<file path="config.mk">
export PLATFORM = ihp-sg13g2
export DESIGN_NAME = cpu_ctrl_fsm_flat
export DESIGN_NICKNAME = d
export VERILOG_FILES = /design/src/rtl/cpu_ctrl_fsm_if.sv /design/src/rtl/cpu_ctrl_fsm.sv /design/src/flat_wrapper.sv
export SDC_FILE = /design/constraint.sdc
export NUM_CORES = 1
export LEC_CHECK = 0
export BUFFER_PORTS_ARGS = -buffer_cell sg13g2_buf_2
export CELL_PAD_IN_SITES_DETAIL_PLACEMENT = 0
export CELL_PAD_IN_SITES_GLOBAL_PLACEMENT = 1
export CORE_ASPECT_RATIO = 0.9
export CORE_MARGIN = 20
export CORE_UTILIZATION = 44
export DETAILED_ROUTE_END_ITERATION = 10
export PLACE_DENSITY = 0.85
export RECOVER_POWER = 50
export SETUP_SLACK_MARGIN = 0.2
export SKIP_CTS_REPAIR_TIMING = 1
export SLEW_MARGIN = 20
export SYNTH_ARGS = -nofsm -noshare
export SYNTH_HDL_FRONTEND = slang
export SYNTH_SLANG_ARGS = --single-unit
</file>
<file path="constraint.sdc">
create_clock -name clk_i -period 3.8 [get_ports clk_i]
set_input_delay 0.38 -clock clk_i [delete_from_list [all_inputs] [get_ports clk_i]]
set_output_delay 0.38 -clock clk_i [all_outputs]
set_load 0.05 [all_outputs]
</file>
<file path="src/rtl/cpu_ctrl_fsm_if.sv">
// rtl/cpu_ctrl_fsm_if.sv - control-unit handshake and datapath-control bundle
interface cpu_ctrl_fsm_if #(
    parameter int CNT_WIDTH = 32
);
    logic                 run_i;
    logic [31:0]          instr_i;
    logic                 imem_req_o;
    logic                 imem_ack_i;
    logic                 ir_load_o;
    logic                 rf_re_o;
    logic [3:0]           alu_op_o;
    logic                 div_start_o;
    logic                 div_done_i;
    logic                 cmp_eq_i;
    logic                 cmp_gt_i;
    logic                 dmem_re_o;
    logic                 dmem_we_o;
    logic                 dmem_ack_i;
    logic                 rf_we_o;
    logic [1:0]           rf_wsel_o;
    logic                 pc_en_o;
    logic                 pc_sel_o;
    logic                 illegal_o;
    logic                 div_err_o;
    logic [CNT_WIDTH-1:0] instret_o;
    logic [2:0]           state_o;

    modport master (
        input  run_i, instr_i, imem_ack_i, div_done_i, cmp_eq_i, cmp_gt_i, dmem_ack_i,
        output imem_req_o, ir_load_o, rf_re_o, alu_op_o, div_start_o, dmem_re_o,
               dmem_we_o, rf_we_o, rf_wsel_o, pc_en_o, pc_sel_o, illegal_o,
               div_err_o, instret_o, state_o
    );

    modport slave (
        output run_i, instr_i, imem_ack_i, div_done_i, cmp_eq_i, cmp_gt_i, dmem_ack_i,
        input  imem_req_o, ir_load_o, rf_re_o, alu_op_o, div_start_o, dmem_re_o,
               dmem_we_o, rf_we_o, rf_wsel_o, pc_en_o, pc_sel_o, illegal_o,
               div_err_o, instret_o, state_o
    );
endinterface

</file>
<file path="src/rtl/cpu_ctrl_fsm.sv">
// rtl/cpu_ctrl_fsm.sv - multicycle fetch/decode/execute/memory/writeback control unit
module cpu_ctrl_fsm #(
    parameter int DIV_TIMEOUT = 64,
    parameter int CNT_WIDTH   = 32
) (
    input  logic            clk_i,
    input  logic            rst_i,
    cpu_ctrl_fsm_if.master  bus
);
    typedef enum logic [2:0] {
        S_FETCH    = 3'd0,
        S_DECODE   = 3'd1,
        S_EXEC     = 3'd2,
        S_DIV_WAIT = 3'd3,
        S_MEM      = 3'd4,
        S_WB       = 3'd5
    } state_t;

    localparam logic [3:0] OP_ADD = 4'h0, OP_LW  = 4'h1, OP_SW  = 4'h2, OP_SUB = 4'h3;
    localparam logic [3:0] OP_MUL = 4'h4, OP_DIV = 4'h5, OP_AND = 4'h6, OP_OR  = 4'h7;
    localparam logic [3:0] OP_XOR = 4'h8, OP_BEQ = 4'h9, OP_BGT = 4'hA, OP_BGE = 4'hB;
    localparam logic [3:0] OP_JMP = 4'hC, OP_LI  = 4'hD;

    localparam int             DCW      = $clog2(DIV_TIMEOUT) + 1;
    localparam logic [DCW-1:0] DIV_LAST = DCW'(DIV_TIMEOUT - 1);

    state_t               state_q, state_d;
    logic [3:0]           opcode_q;
    logic [DCW-1:0]       div_cnt_q;
    logic [CNT_WIDTH-1:0] instret_q;
    logic                 div_err_q;

    logic       imem_req, ir_load, rf_re, div_start, dmem_re, dmem_we;
    logic       rf_we, pc_en, pc_sel, illegal, div_timeout, retire;
    logic [3:0] alu_op;
    logic [1:0] rf_wsel;

    always_comb begin
        state_d     = state_q;
        imem_req    = 1'b0;
        ir_load     = 1'b0;
        rf_re       = 1'b0;
        alu_op      = 4'h0;
        div_start   = 1'b0;
        dmem_re     = 1'b0;
        dmem_we     = 1'b0;
        rf_we       = 1'b0;
        rf_wsel     = 2'd0;
        pc_en       = 1'b0;
        pc_sel      = 1'b0;
        illegal     = 1'b0;
        div_timeout = 1'b0;
        case (state_q)
            S_FETCH: begin
                imem_req = bus.run_i;
                if (bus.run_i && bus.imem_ack_i) begin
                    ir_load = 1'b1;
                    state_d = S_DECODE;
                end
            end
            S_DECODE: begin
                rf_re = 1'b1;
                if (opcode_q >= 4'hE) begin
                    illegal = 1'b1;
                    pc_en   = 1'b1;
                    state_d = S_FETCH;
                end else begin
                    state_d = S_EXEC;
                end
            end
            S_EXEC: begin
                case (opcode_q)
                    OP_ADD, OP_SUB, OP_MUL, OP_AND, OP_OR, OP_XOR: begin
                        alu_op  = opcode_q;
                        state_d = S_WB;
                    end
                    OP_DIV: begin
                        alu_op    = OP_DIV;
                        div_start = 1'b1;
                        state_d   = S_DIV_WAIT;
                    end
                    OP_LW, OP_SW: begin
                        alu_op  = OP_ADD;
                        state_d = S_MEM;
                    end
                    OP_BEQ, OP_BGT, OP_BGE: begin
                        alu_op  = OP_SUB;
                        pc_en   = 1'b1;
                        pc_sel  = (opcode_q == OP_BEQ) ? bus.cmp_eq_i :
                                  (opcode_q == OP_BGT) ? bus.cmp_gt_i :
                                                         (bus.cmp_gt_i | bus.cmp_eq_i);
                        state_d = S_FETCH;
                    end
                    OP_JMP: begin
                        pc_en   = 1'b1;
                        pc_sel  = 1'b1;
                        state_d = S_FETCH;
                    end
                    OP_LI:   state_d = S_WB;
                    default: state_d = S_FETCH;
                endcase
            end
            S_DIV_WAIT: begin
                alu_op = OP_DIV;
                // A result arriving on the last allowed cycle still wins over the timeout.
                if (bus.div_done_i) begin
                    state_d = S_WB;
                end else if (div_cnt_q == DIV_LAST) begin
                    div_timeout = 1'b1;
                    pc_en       = 1'b1;
                    state_d     = S_FETCH;
                end
            end
            S_MEM: begin
                if (opcode_q == OP_LW) begin
                    dmem_re = 1'b1;
                    if (bus.dmem_ack_i) state_d = S_WB;
                end else begin
                    dmem_we = 1'b1;
                    if (bus.dmem_ack_i) begin
                        pc_en   = 1'b1;
                        state_d = S_FETCH;
                    end
                end
            end
            S_WB: begin
                rf_we   = 1'b1;
                rf_wsel = (opcode_q == OP_LW) ? 2'd1 : (opcode_q == OP_LI) ? 2'd2 : 2'd0;
                pc_en   = 1'b1;
                state_d = S_FETCH;
            end
            default: state_d = S_FETCH;
        endcase
    end

    assign retire = pc_en & ~illegal & ~div_timeout;

    always_ff @(posedge clk_i or posedge rst_i) begin
        if (rst_i) begin
            state_q   <= S_FETCH;
            opcode_q  <= 4'h0;
            div_cnt_q <= '0;
            instret_q <= '0;
            div_err_q <= 1'b0;
        end else begin
            state_q <= state_d;
            if (ir_load) opcode_q <= bus.instr_i[3:0];
            if (div_start)                  div_cnt_q <= '0;
            else if (state_q == S_DIV_WAIT) div_cnt_q <= div_cnt_q + 1'b1;
            if (retire)      instret_q <= instret_q + 1'b1;
            if (div_timeout) div_err_q <= 1'b1;
        end
    end

    // The fetch handshake is the only path not already zeroed by the async state reset.
    assign bus.imem_req_o  = imem_req & ~rst_i;
    assign bus.ir_load_o   = ir_load & ~rst_i;
    assign bus.rf_re_o     = rf_re;
    assign bus.alu_op_o    = alu_op;
    assign bus.div_start_o = div_start;
    assign bus.dmem_re_o   = dmem_re;
    assign bus.dmem_we_o   = dmem_we;
    assign bus.rf_we_o     = rf_we;
    assign bus.rf_wsel_o   = rf_wsel;
    assign bus.pc_en_o     = pc_en;
    assign bus.pc_sel_o    = pc_sel;
    assign bus.illegal_o   = illegal;
    assign bus.div_err_o   = div_err_q;
    assign bus.instret_o   = instret_q;
    assign bus.state_o     = state_q;
endmodule

</file>
<file path="src/flat_wrapper.sv">
// flat-port wrapper written by rule: the top's interface ports become plain ports
module cpu_ctrl_fsm_flat 
#(
    parameter int DIV_TIMEOUT = 64,
    parameter int CNT_WIDTH   = 32
)
  (clk_i, rst_i, bus_run_i, bus_instr_i, bus_imem_ack_i, bus_div_done_i, bus_cmp_eq_i, bus_cmp_gt_i, bus_dmem_ack_i, bus_imem_req_o, bus_ir_load_o, bus_rf_re_o, bus_alu_op_o, bus_div_start_o, bus_dmem_re_o, bus_dmem_we_o, bus_rf_we_o, bus_rf_wsel_o, bus_pc_en_o, bus_pc_sel_o, bus_illegal_o, bus_div_err_o, bus_instret_o, bus_state_o);
  cpu_ctrl_fsm_if #(.CNT_WIDTH(CNT_WIDTH)) bus_i ();
  input  logic clk_i;
  input  logic rst_i;
  input wire logic [$bits(bus_i.run_i)-1:0] bus_run_i;
  input wire logic [$bits(bus_i.instr_i)-1:0] bus_instr_i;
  input wire logic [$bits(bus_i.imem_ack_i)-1:0] bus_imem_ack_i;
  input wire logic [$bits(bus_i.div_done_i)-1:0] bus_div_done_i;
  input wire logic [$bits(bus_i.cmp_eq_i)-1:0] bus_cmp_eq_i;
  input wire logic [$bits(bus_i.cmp_gt_i)-1:0] bus_cmp_gt_i;
  input wire logic [$bits(bus_i.dmem_ack_i)-1:0] bus_dmem_ack_i;
  output wire logic [$bits(bus_i.imem_req_o)-1:0] bus_imem_req_o;
  output wire logic [$bits(bus_i.ir_load_o)-1:0] bus_ir_load_o;
  output wire logic [$bits(bus_i.rf_re_o)-1:0] bus_rf_re_o;
  output wire logic [$bits(bus_i.alu_op_o)-1:0] bus_alu_op_o;
  output wire logic [$bits(bus_i.div_start_o)-1:0] bus_div_start_o;
  output wire logic [$bits(bus_i.dmem_re_o)-1:0] bus_dmem_re_o;
  output wire logic [$bits(bus_i.dmem_we_o)-1:0] bus_dmem_we_o;
  output wire logic [$bits(bus_i.rf_we_o)-1:0] bus_rf_we_o;
  output wire logic [$bits(bus_i.rf_wsel_o)-1:0] bus_rf_wsel_o;
  output wire logic [$bits(bus_i.pc_en_o)-1:0] bus_pc_en_o;
  output wire logic [$bits(bus_i.pc_sel_o)-1:0] bus_pc_sel_o;
  output wire logic [$bits(bus_i.illegal_o)-1:0] bus_illegal_o;
  output wire logic [$bits(bus_i.div_err_o)-1:0] bus_div_err_o;
  output wire logic [$bits(bus_i.instret_o)-1:0] bus_instret_o;
  output wire logic [$bits(bus_i.state_o)-1:0] bus_state_o;
  assign bus_i.run_i = bus_run_i;
  assign bus_i.instr_i = bus_instr_i;
  assign bus_i.imem_ack_i = bus_imem_ack_i;
  assign bus_i.div_done_i = bus_div_done_i;
  assign bus_i.cmp_eq_i = bus_cmp_eq_i;
  assign bus_i.cmp_gt_i = bus_cmp_gt_i;
  assign bus_i.dmem_ack_i = bus_dmem_ack_i;
  assign bus_imem_req_o = bus_i.imem_req_o;
  assign bus_ir_load_o = bus_i.ir_load_o;
  assign bus_rf_re_o = bus_i.rf_re_o;
  assign bus_alu_op_o = bus_i.alu_op_o;
  assign bus_div_start_o = bus_i.div_start_o;
  assign bus_dmem_re_o = bus_i.dmem_re_o;
  assign bus_dmem_we_o = bus_i.dmem_we_o;
  assign bus_rf_we_o = bus_i.rf_we_o;
  assign bus_rf_wsel_o = bus_i.rf_wsel_o;
  assign bus_pc_en_o = bus_i.pc_en_o;
  assign bus_pc_sel_o = bus_i.pc_sel_o;
  assign bus_illegal_o = bus_i.illegal_o;
  assign bus_div_err_o = bus_i.div_err_o;
  assign bus_instret_o = bus_i.instret_o;
  assign bus_state_o = bus_i.state_o;
  cpu_ctrl_fsm #(.DIV_TIMEOUT(DIV_TIMEOUT), .CNT_WIDTH(CNT_WIDTH)) u_core (.clk_i(clk_i), .rst_i(rst_i), .bus(bus_i));
endmodule
</file>
==> results.sh, run 1 <==
export IMPL_peakVddDrop_mv=2.37
export IMPL_clockPowerShare_pct=12.6
export IMPL_start_util_pct=45.9
export IMPL_synth_xor_area_share_pct=10.4
export IMPL_io_buffers=63
export IMPL_die_area_sq_mm=0.0206
export IMPL_ys_types=34
export IMPL_max_stage_delay_ps=280
export IMPL_slew_violations=0
export IMPL_metal4_usage_pct=0
export IMPL_ys_warn_count=1
export IMPL_maxCapViolations=0
export IMPL_hp_class="reg2reg"
export IMPL_coreArea_sq_mm=0.0103
export IMPL_pwr_density_cell_mw_per_mm2=284
export IMPL_grt_pass1_wl_um=14000
export IMPL_cts_root_buffer="buf_4"
export IMPL_gr_usage_metal3_pct=9.30
export IMPL_synth_compound_area_share_pct=6.56
export IMPL_dp_hpwl_um=7070
export IMPL_synthSimpleGateAreaFrac_pct=26.4
export IMPL_yosys_mux_area_fraction_pct=2.69
export IMPL_overflow=0
export IMPL_synth_comb_area_leader="simple AND/OR/NAND/NOR gates"
export IMPL_post_route_drc_count=0
export IMPL_drv_fanout=0
export IMPL_wl_um=8840
export IMPL_cts_tree="done"
export IMPL_tns_ps=0
export IMPL_die_height_um=138
export IMPL_ys_seq_area_share_pct=48.7
export IMPL_worst_slack_ps=1860
export IMPL_r2r_start="u_core.opcode_q[1]$_DFFE_PP0P_"
export IMPL_io_pins=92
export IMPL_switchingPower_mw=0.502
export IMPL_layout_min_cycle_time_ps=1940
export IMPL_clk_path_buf_depth=2
export IMPL_synthCells=272
export IMPL_layout_commonest_cell="buf_1"
export IMPL_crit_start="u_core.opcode_q[1]$_DFFE_PP0P_"
export IMPL_synth_seq_cells=47
export IMPL_fp_row_count=25
export IMPL_grt_most_used_layer="Metal2"
export IMPL_switching_share_pct=33.0
export IMPL_tap_cells=0
export IMPL_drt_pass1_iterations=4
export IMPL_finalSetupViolations=0
export IMPL_crit_arrival_ps=1560
export IMPL_crit_end="bus_pc_en_o"
export IMPL_wl_per_cell_um=24.9
export IMPL_cp_end_kind="primary output"
export IMPL_vias=2112
export IMPL_hold_viol=0
export IMPL_numCtsBuffers=9
export IMPL_p_seq_share_pct=54.6
export IMPL_rrSetupSlack_ps=2280
export IMPL_clock_latency_ps=230
export IMPL_regToRegEndpoint="u_core.bus.instret_o[19]$_DFFE_PP0P_"
export IMPL_outcome="complete, no violations"
export IMPL_fmaxAchievable_mhz=516
export IMPL_layout_drive_gt1_share_pct=12.7
export IMPL_cts_clk_slew_worst_paths_ps=40
export IMPL_post_route_period_util_pct=51.0
export IMPL_syn_area_sq_mm=0.00473
export IMPL_internal_power_mw=1.02
export IMPL_reg2reg_depth=7
export IMPL_htreeDepth=3
export IMPL_crit_chain="buf_1 -> nor2_1 -> a21o_1 -> nand3_1 -> nor2b_1 -> nand2b_1 -> buf_2"
export IMPL_cp_max_fo=7
export IMPL_worstPathRequired_ps=3420
export IMPL_relSlewSlack_pct=86.6
export IMPL_layout_common_cells="buf_1, dfrbpq_1, xnor2_1"
export IMPL_power_leakage_nw=328
export IMPL_grt_pass1_vias=2183
export IMPL_antenna_cells=0
export IMPL_grt_usage_pct=6.03
export IMPL_tightest_slew_ps=337
export IMPL_routabilityCongestion=0.521
export IMPL_crit_path_top_delay_cell="nand3_1"
export IMPL_power_frac_comb_pct=32.8
export IMPL_grt_max_degree=9
export IMPL_clkSinkCount=47
export IMPL_viasPerCell=5.95
export IMPL_drt_iter0_drc=138
export IMPL_antenna_found_initial=0
export IMPL_area_growth_pct=13.4
export IMPL_nNetsFinal=396
export IMPL_dp_slack_ps=2100
export IMPL_num_fill_cells=614
export IMPL_crit_type="reg2out"
export IMPL_dieWidth_um=149
export IMPL_synth_area_per_cell_sq_um=17.4
export IMPL_use_metal2_pct=15.5
export IMPL_startpoint_type="flop"
export IMPL_postRouteAntennaNets=0
export IMPL_synthesis_nets=312
export IMPL_rsz0062_at_grt="false"
export IMPL_clock_skew_ps=7.47
## critical path, delay by kind of cell, from the launching register on
family	cells	cell delay, ps
flip-flops	1	220
buffers and inverters	2	280
AND/OR/NAND/NOR	4	660
AO/OA/AOI/OAI	1	160
## per-layer routing
| metal | routed length, um | vias up |
|---|---|---|
| Metal1 | - | 1155 |
| Metal3 | 3900 | 31 |
| Metal4 | 141 | 0 |
| Metal2 | 4790 | 926 |
| Metal5 | 0 | - |
## cells in the mapped netlist (all sizes together)
| cell type | count | share of area [%] |
|---|---|---|
| dfrbpq | 47 | 49 |
| xnor2 | 33 | 10 |
| nor2 | 20 | 3.1 |
| nand3 | 19 | 3.6 |
| nand4 | 18 | 4.1 |
| and2 | 17 | 3.3 |
| nand2 | 17 | 2.6 |
| o21ai | 14 | 2.7 |
| buf | 13 | 3.9 |
| inv | 11 | 1.3 |
| mux2 | 7 | 2.7 |
| nor2b | 7 | 1.4 |
| a22oi | 6 | 1.4 |
| and3 | 6 | 1.6 |
| and4 | 6 | 1.9 |
| nor3 | 6 | 1.2 |
| a21oi | 4 | 0.77 |
| nand2b | 4 | 0.77 |
| nand3b | 4 | 1.1 |
| a21o | 3 | 0.81 |
| a221oi | 3 | 0.92 |
| nor4 | 3 | 0.92 |
| or2 | 1 | 0.19 |
| or3 | 1 | 0.27 |
| or4 | 1 | 0.31 |
| xor2 | 1 | 0.31 |
## sequential cells by signal, indices dropped and copies added (netlist names)
name,cells
u_core.bus.instret_o,32
u_core.div_cnt_q,7
u_core.bus.state_o,3
u_core.bus.div_err_o,1
u_core.opcode_q,4
## per-stage QoR
step	total power [mW]	instance area [sq um]	hold slack, ps	utilization, %	std cells
floorplan	1.24	4730	270	-	272
finish	1.52	5360	281	52.0	355
global placement	1.33	5280	269	51.3	345
detailed placement	1.34	5280	273	51.3	345
global route	1.60	5360	294	52.0	355
CTS	1.53	5420	286	52.6	355
## kinds of logic after synthesis
| logic type | Yosys count |
|---|---|
| XOR/XNOR | 34 |
| AND/OR/NAND/NOR | 130 |
| AO/OA/AOI/OAI | 30 |
| flip-flops | 47 |
| buffers and inverters | 24 |
| multiplexers | 7 |
## final cells by class
type | count | area, sq um | share of cell area [%]
clock inverter | 1 | 5.44 | 0.102
multi-input combinational | 201 | 2180 | 40.7
inverter | 11 | 59.9 | 1.12
timing repair buffer | 86 | 680 | 12.7
clock buffer | 9 | 131 | 2.44
sequential | 47 | 2300 | 43.0
## how the worst min path moves through the flow
stage | depth (start not counted) | slack [ps] | end | startpoint
after detailed placement | 1 | 270 | u_core.bus.div_err_o$_DFFE_PP0P_ | u_core.bus.div_err_o$_DFFE_PP0P_
after global routing | 1 | 290 | u_core.bus.instret_o[31]$_DFFE_PP0P_ | u_core.bus.instret_o[31]$_DFFE_PP0P_
after global placement | 1 | 270 | u_core.bus.instret_o[31]$_DFFE_PP0P_ | u_core.bus.instret_o[31]$_DFFE_PP0P_
after CTS | 1 | 290 | u_core.bus.div_err_o$_DFFE_PP0P_ | u_core.bus.div_err_o$_DFFE_PP0P_
final | 1 | 280 | u_core.bus.instret_o[31]$_DFFE_PP0P_ | u_core.bus.instret_o[31]$_DFFE_PP0P_
after floorplan | 1 | 270 | u_core.div_cnt_q[2]$_DFFE_PP0P_ | u_core.div_cnt_q[2]$_DFFE_PP0P_
## power by group through the flow
stage	clock [mW]	sequential, mW	combinational, mW
global placement	0	0.838	0.496
detailed placement	0	0.840	0.502
CTS	0.197	0.832	0.504
global route	0.215	0.841	0.548
floorplan	0	0.876	0.365
finish	0.192	0.831	0.498
Power figures use the tool's default switching activity.
==> run 2, diff against run 1 <==
Settings changed: CORE_UTILIZATION 44 to 41, PLACE_DENSITY 0.85 to 0.8.
Clock period 3.8 ns to 2 ns, I/O delays scaled along.
==> run 2 against run 1 <==
  * Final area increased by 1.7%
  * Clock power increased by 88%
  * Combinational power increased by 97%
  * Sequential power increased by 90%
  * First-iteration DRC count decreased by 13%
  * Clock skew decreased by 2.3 ps
  * Worst setup slack got worse by 1400 ps
  * Critical path depth decreased by 1
  * Clock-buffer cell count unchanged
  * Non-clock buffer count increased by 6
  * Largest cell class unchanged
  * Highest routed layer unchanged
==> results.sh, run 2 (synthesis gave the netlist of run 1 again) <==
export IMPL_tap_cells=0
export IMPL_dieWidth_um=153
export IMPL_regToRegEndpoint="u_core.bus.instret_o[24]$_DFFE_PP0P_"
export IMPL_worst_slack_ps=454
export IMPL_io_pins=92
export IMPL_hp_start="bus_instr_i[2]"
export IMPL_io_buffers=63
export IMPL_clk_path_buf_depth=2
export IMPL_rsz0062_at_grt="false"
export IMPL_cp_end_kind="primary output"
export IMPL_dp_slack_ps=528
export IMPL_start_util_pct=42.6
export IMPL_drv_fanout=0
export IMPL_grt_usage_pct=5.46
export IMPL_startpoint_type="flop"
export IMPL_fin_area_sq_mm=0.00545
export IMPL_largest_reg_flops=32
export IMPL_vias=2198
export IMPL_pwr_density_cell_mw_per_mm2=537
export IMPL_grt_pass1_wl_um=13600
export IMPL_maxCapViolations=0
export IMPL_dp_hpwl_um=7110
export IMPL_area_growth_pct=15.3
export IMPL_cts_clk_slew_worst_paths_ps=40
export IMPL_final_core_util_pct=49.1
export IMPL_relSlewSlack_pct=88.8
export IMPL_layout_min_cycle_time_ps=1550
export IMPL_rrSetupSlack_ps=540
export IMPL_crit_arrival_ps=1350
export IMPL_num_fill_cells=672
export IMPL_r2r_start="u_core.bus.state_o[1]$_DFFE_PP0P_"
export IMPL_drt_iter0_drc=120
export IMPL_final_cell_count_no_fill=361
export IMPL_fp_row_count=26
export IMPL_overflow=0
export IMPL_clkSinkCount=47
export IMPL_htreeDepth=3
export IMPL_whs_ps=164
export IMPL_cts_tree="done"
export IMPL_slew_violations=0
export IMPL_post_route_drc_count=0
export IMPL_outcome="complete, no violations"
export IMPL_hp_class="in2reg"
export IMPL_antenna_found_initial=0
export IMPL_peakVddDrop_mv=4.98
export IMPL_layout_drive_gt1_share_pct=15.2
export IMPL_viasPerCell=6.09
export IMPL_numCtsBuffers=9
export IMPL_coreArea_sq_mm=0.0111
export IMPL_drt_pass1_iterations=4
export IMPL_wl_um=8850
export IMPL_routabilityCongestion=0.511
export IMPL_dpl_cell_count=348
export IMPL_cp_max_fo=6
export IMPL_power_total_mw=2.93
export IMPL_clock_latency_ps=230
export IMPL_grt_pass1_vias=2207
export IMPL_reg2reg_depth=10
export IMPL_wl_per_cell_um=24.5
export IMPL_min_path_cells=2
export IMPL_nNetsFinal=402
export IMPL_worstPathRequired_ps=1800
export IMPL_placed_area_sq_mm=0.00532
export IMPL_layout_commonest_cell="buf_1"
export IMPL_post_route_period_util_pct=77.3
export IMPL_power_leakage_nw=372
export IMPL_finalSetupViolations=0
export IMPL_tightest_slew_ps=280
export IMPL_postRouteAntennaNets=0
export IMPL_die_height_um=142
export IMPL_grt_max_degree=9
export IMPL_layout_common_cells="buf_1, dfrbpq_1, buf_2"
export IMPL_die_area_sq_mm=0.0217
export IMPL_crit_type="reg2out"
export IMPL_hold_viol=0
export IMPL_tns_ps=0
export IMPL_fmaxAchievable_mhz=647
export IMPL_clock_skew_ps=5.16
export IMPL_whs_endpoint="u_core.opcode_q[2]$_DFFE_PP0P_"
export IMPL_antenna_cells=0
export IMPL_cts_root_buffer="buf_4"
==> run 2: layout make-up <==
class                   instances  area, sq um  area share [%]
multi-input cells             201         2190            40.2
clock inverters                 1         5.44          0.0999
inverters                      11         59.9            1.10
flip-flops and latches         47         2300            42.3
clock buffers                   9          131            2.40
repair buffers                 92          760            14.0
==> run 2: report_power, final <==
group	total (mW)	internal [mW]	switching, mW
Sequential	1.58	1.46	0.117
Clock	0.361	0.167	0.194
Combinational	0.982	0.341	0.641
==> run 2: metal layers <==
layer   GRT usage, %  routed length [um]  up-vias
Metal2          13.9                4870     1005
Metal1             -                   -     1166
Metal5             0                   0        -
Metal3          8.66                3860       27
Metal4             0                 110        0
==> run 2: worst max path at each step <==
stage,startpoint,end,slack (ps),cells after the start
after floorplan,rst_i,bus_ir_load_o,200,3
after global placement,u_core.opcode_q[0]$_DFFE_PP0P_,bus_pc_en_o,520,6
after detailed placement,u_core.opcode_q[0]$_DFFE_PP0P_,u_core.bus.instret_o[24]$_DFFE_PP0P_,530,7
after CTS,u_core.opcode_q[0]$_DFFE_PP0P_,bus_pc_en_o,260,6
after global routing,u_core.bus.state_o[1]$_DFFE_PP0P_,bus_pc_en_o,300,6
final,u_core.bus.state_o[1]$_DFFE_PP0P_,bus_pc_en_o,450,6
==> run 2: critical path: stages, from the launching register on <==
cell	delay [ps]
dfrbpq_1	240
buf_1	170
nand3b_1	190
or4_1	250
nor2b_1	90
nand2b_1	40
buf_2	140
==> run 3, diff against run 2 <==
Settings changed: ABC_AREA set to 1, CORE_UTILIZATION 41 to 35, PLACE_DENSITY 0.8 to 0.75.
Clock period 2 ns to 1.27 ns, I/O delays scaled along.
==> run 3 against run 2 <==
  * The run now ends with negative setup slack unresolved
  * Via count increased by 10%
  * Sequential share of layout area is 7.2 points lower
  * Sequential power up 54%
  * Final area rose by 21%
  * Flip-flop and latch count unchanged
  * Synthesized cell count increased by 7.0%
  * Non-clock buffer count rose by 85
  * Hold slack lost 98 ps
  * Critical path depth is 4 higher
  * Critical path type unchanged
==> results.sh, run 3 <==
export IMPL_outcome="finished, violations left"
export IMPL_violations="negative setup slack"
export IMPL_post_route_drc_count=0
export IMPL_numCtsBuffers=9
export IMPL_max_stage_delay_ps=210
export IMPL_final_cell_count_no_fill=483
export IMPL_clock_latency_ps=240
export IMPL_fmaxAchievable_mhz=686
export IMPL_vias=2423
export IMPL_tightest_slew_ps=226
export IMPL_layout_min_cycle_time_ps=1460
export IMPL_crit_chain="buf_8 -> nor2_2 -> nand2_2 -> nand3_1 -> nand3_1 -> buf_2 -> buf_8 -> inv_8 -> nand3b_1 -> buf_8"
export IMPL_startpoint_type="flop"
export IMPL_clk_path_buf_depth=2
export IMPL_cts_tree="done"
export IMPL_crit_family="buffers and inverters"
export IMPL_crit_path_top_delay_cell="dfrbpq_2"
export IMPL_routabilityCongestion=0.501
export IMPL_die_area_sq_mm=0.0233
export IMPL_power_leakage_nw=375
export IMPL_peakVddDrop_mv=10.4
export IMPL_relSlewSlack_pct=91.0
export IMPL_synth_seq_cells=47
export IMPL_pwr_density_cell_mw_per_mm2=822
export IMPL_synth_common_cells="dfrbpq_1, inv_1, nand2_1, nor2_1, a21oi_1"
export IMPL_wl_metal3_um=4190
export IMPL_cp_end_kind="primary output"
export IMPL_io_pins=92
export IMPL_layout_commonest_cell="buf_1"
export IMPL_rrSetupSlack_ps=-100
export IMPL_drt_pass1_iterations=4
export IMPL_crit_top_cell="buf_8"
export IMPL_io_buffers=63
export IMPL_die_height_um=147
export IMPL_layout_common_cells="buf_1, buf_2, dfrbpq_1"
export IMPL_ys_top_cells_by_area="dfrbpq_1, nand2_1, nor2_1"
export IMPL_synth_most_common_cell="dfrbpq_1"
export IMPL_ys_warn_count=1
export IMPL_final_core_util_pct=54.9
export IMPL_wl_per_cell_um=20.8
export IMPL_htreeDepth=3
export IMPL_slew_violations=0
export IMPL_ys_types=25
export IMPL_tap_cells=0
export IMPL_placed_area_sq_mm=0.00567
export IMPL_wl_metal2_um=5710
export IMPL_grt_pass1_wl_um=14400
export IMPL_worst_slack_ps=-187
export IMPL_viasPerCell=5.02
export IMPL_grt_max_degree=9
export IMPL_drt_iter0_drc=104
export IMPL_hold_viol=0
export IMPL_drv_fanout=0
export IMPL_nNetsFinal=518
export IMPL_post_route_period_util_pct=115
export IMPL_start_util_pct=36.7
export IMPL_postRouteAntennaNets=0
export IMPL_maxCapViolations=0
export IMPL_cp_max_fo=3
export IMPL_dpl_cell_count=435
export IMPL_cts_clk_slew_worst_paths_ps=50
export IMPL_dieWidth_um=159
export IMPL_crit_type="reg2out"
export IMPL_synth_largest_area_cell="dfrbpq_1"
export IMPL_layout_drive_gt1_share_pct=35.4
export IMPL_cts_root_buffer="buf_4"
export IMPL_wl_um=10000
export IMPL_antenna_found_initial=0
export IMPL_fin_area_sq_mm=0.00662
export IMPL_worstPathRequired_ps=1140
export IMPL_syn_area_sq_mm=0.00443
export IMPL_antenna_cells=0
export IMPL_area_growth_pct=49.5
export IMPL_largest_reg_flops=32
export IMPL_hp_class="in2reg"
export IMPL_finalSetupViolations=18
export IMPL_grt_pass1_vias=2396
export IMPL_overflow=0
export IMPL_wl_metal4_um=128
export IMPL_clkSinkCount=47
export IMPL_synth_top_area_share_pct=52.0
export IMPL_synth_area_per_cell_sq_um=15.2
export IMPL_worst_path_buf_inv=5
export IMPL_clock_skew_ps=5.75
export IMPL_dp_hpwl_um=7550
export IMPL_tns_ps=-1120
export IMPL_crit_arrival_ps=1330
export IMPL_synth_main_ff_cell="dfrbpq_1"
export IMPL_coreArea_sq_mm=0.0121
export IMPL_synthCells=291
export IMPL_fp_row_count=27
export IMPL_synthesis_nets=331
export IMPL_rsz0062_at_grt="true"
export IMPL_ys_seq_area_share_pct=52.0
export IMPL_grt_usage_pct=5.55
## run 3: cells by family (layout without fill, tap and decap cells)
logic type	after synthesis	after routing	share of synthesized area [%]
AND/OR/NAND/NOR	147	147	28.8
flip-flops	47	47	52.0
buffers and inverters	45	237	5.99
AO/OA/AOI/OAI	34	34	7.26
XOR/XNOR	18	18	5.90
## run 3: final timing paths
| path | start | endpoint | depth (start not counted) |
|---|---|---|---|
| worst max-delay path | u_core.opcode_q[3]$_DFFE_PP0P_ | bus_pc_en_o | 10 |
| worst min-delay path | bus_instr_i[3] | u_core.opcode_q[3]$_DFFE_PP0P_ | 3 |
| worst max register to register | u_core.opcode_q[0]$_DFFE_PP0P_ | u_core.bus.instret_o[15]$_DFFE_PP0P_ | 12 |
| worst min register to register | u_core.bus.div_err_o$_DFFE_PP0P_ | u_core.bus.div_err_o$_DFFE_PP0P_ | 1 |
| max in group asynchronous | rst_i | u_core.bus.instret_o[17]$_DFFE_PP0P_ | 4 |
| min in group asynchronous | rst_i | u_core.bus.state_o[0]$_DFFE_PP0P_ | 2 |
## run 3: per-stage QoR
| step | total power, mW | setup slack, ps | hold slack (ps) |
|---|---|---|---|
| 2_1_floorplan | 3.46 | -368 | 241 |
| 5_1_grt | 5.69 | -290 | 55.2 |
| 6_report | 5.44 | -187 | 66.8 |
| 3_3_place_gp | 4.06 | -98.5 | 275 |
| 3_5_place_dp | 4.07 | -107 | 277 |
| 4_1_cts | 4.72 | -376 | 53.6 |
## run 3: report_power, final
group | internal [mW] | switching (mW)
combinational | 1.06 | 1.30
sequential | 2.30 | 0.130
clock | 0.316 | 0.338
total | 3.67 | 1.76
## run 3: final cells by class
| cell class | instances | area, sq um |
|---|---|---|
| Timing Repair Buffer | 177 | 1770 |
| Multi-Input combinational cell | 199 | 2070 |
| Clock inverter | 1 | 5.44 |
| Fill cell | 725 | 5440 |
| Sequential cell | 47 | 2320 |
| Clock buffer | 15 | 174 |
| Inverter | 44 | 283 |
## run 3: worst min-delay path, delay by kind of cell
family | cells | cell delay [ps]
buffers and inverters | 1 | 60
AOI/OAI and AO/OA | 1 | 30
and+or+nand+nor | 1 | 60
## run 3: per-layer routing
| metal | vias up | share of wire (%) | track usage [%] |
|---|---|---|---|
| Metal5 | - | 0 | 0 |
| Metal4 | 0 | 1.3 | 0 |
| Metal3 | 18 | 42 | 8.94 |
| Metal2 | 1057 | 57 | 13.9 |
| Metal1 | 1348 | - | - |
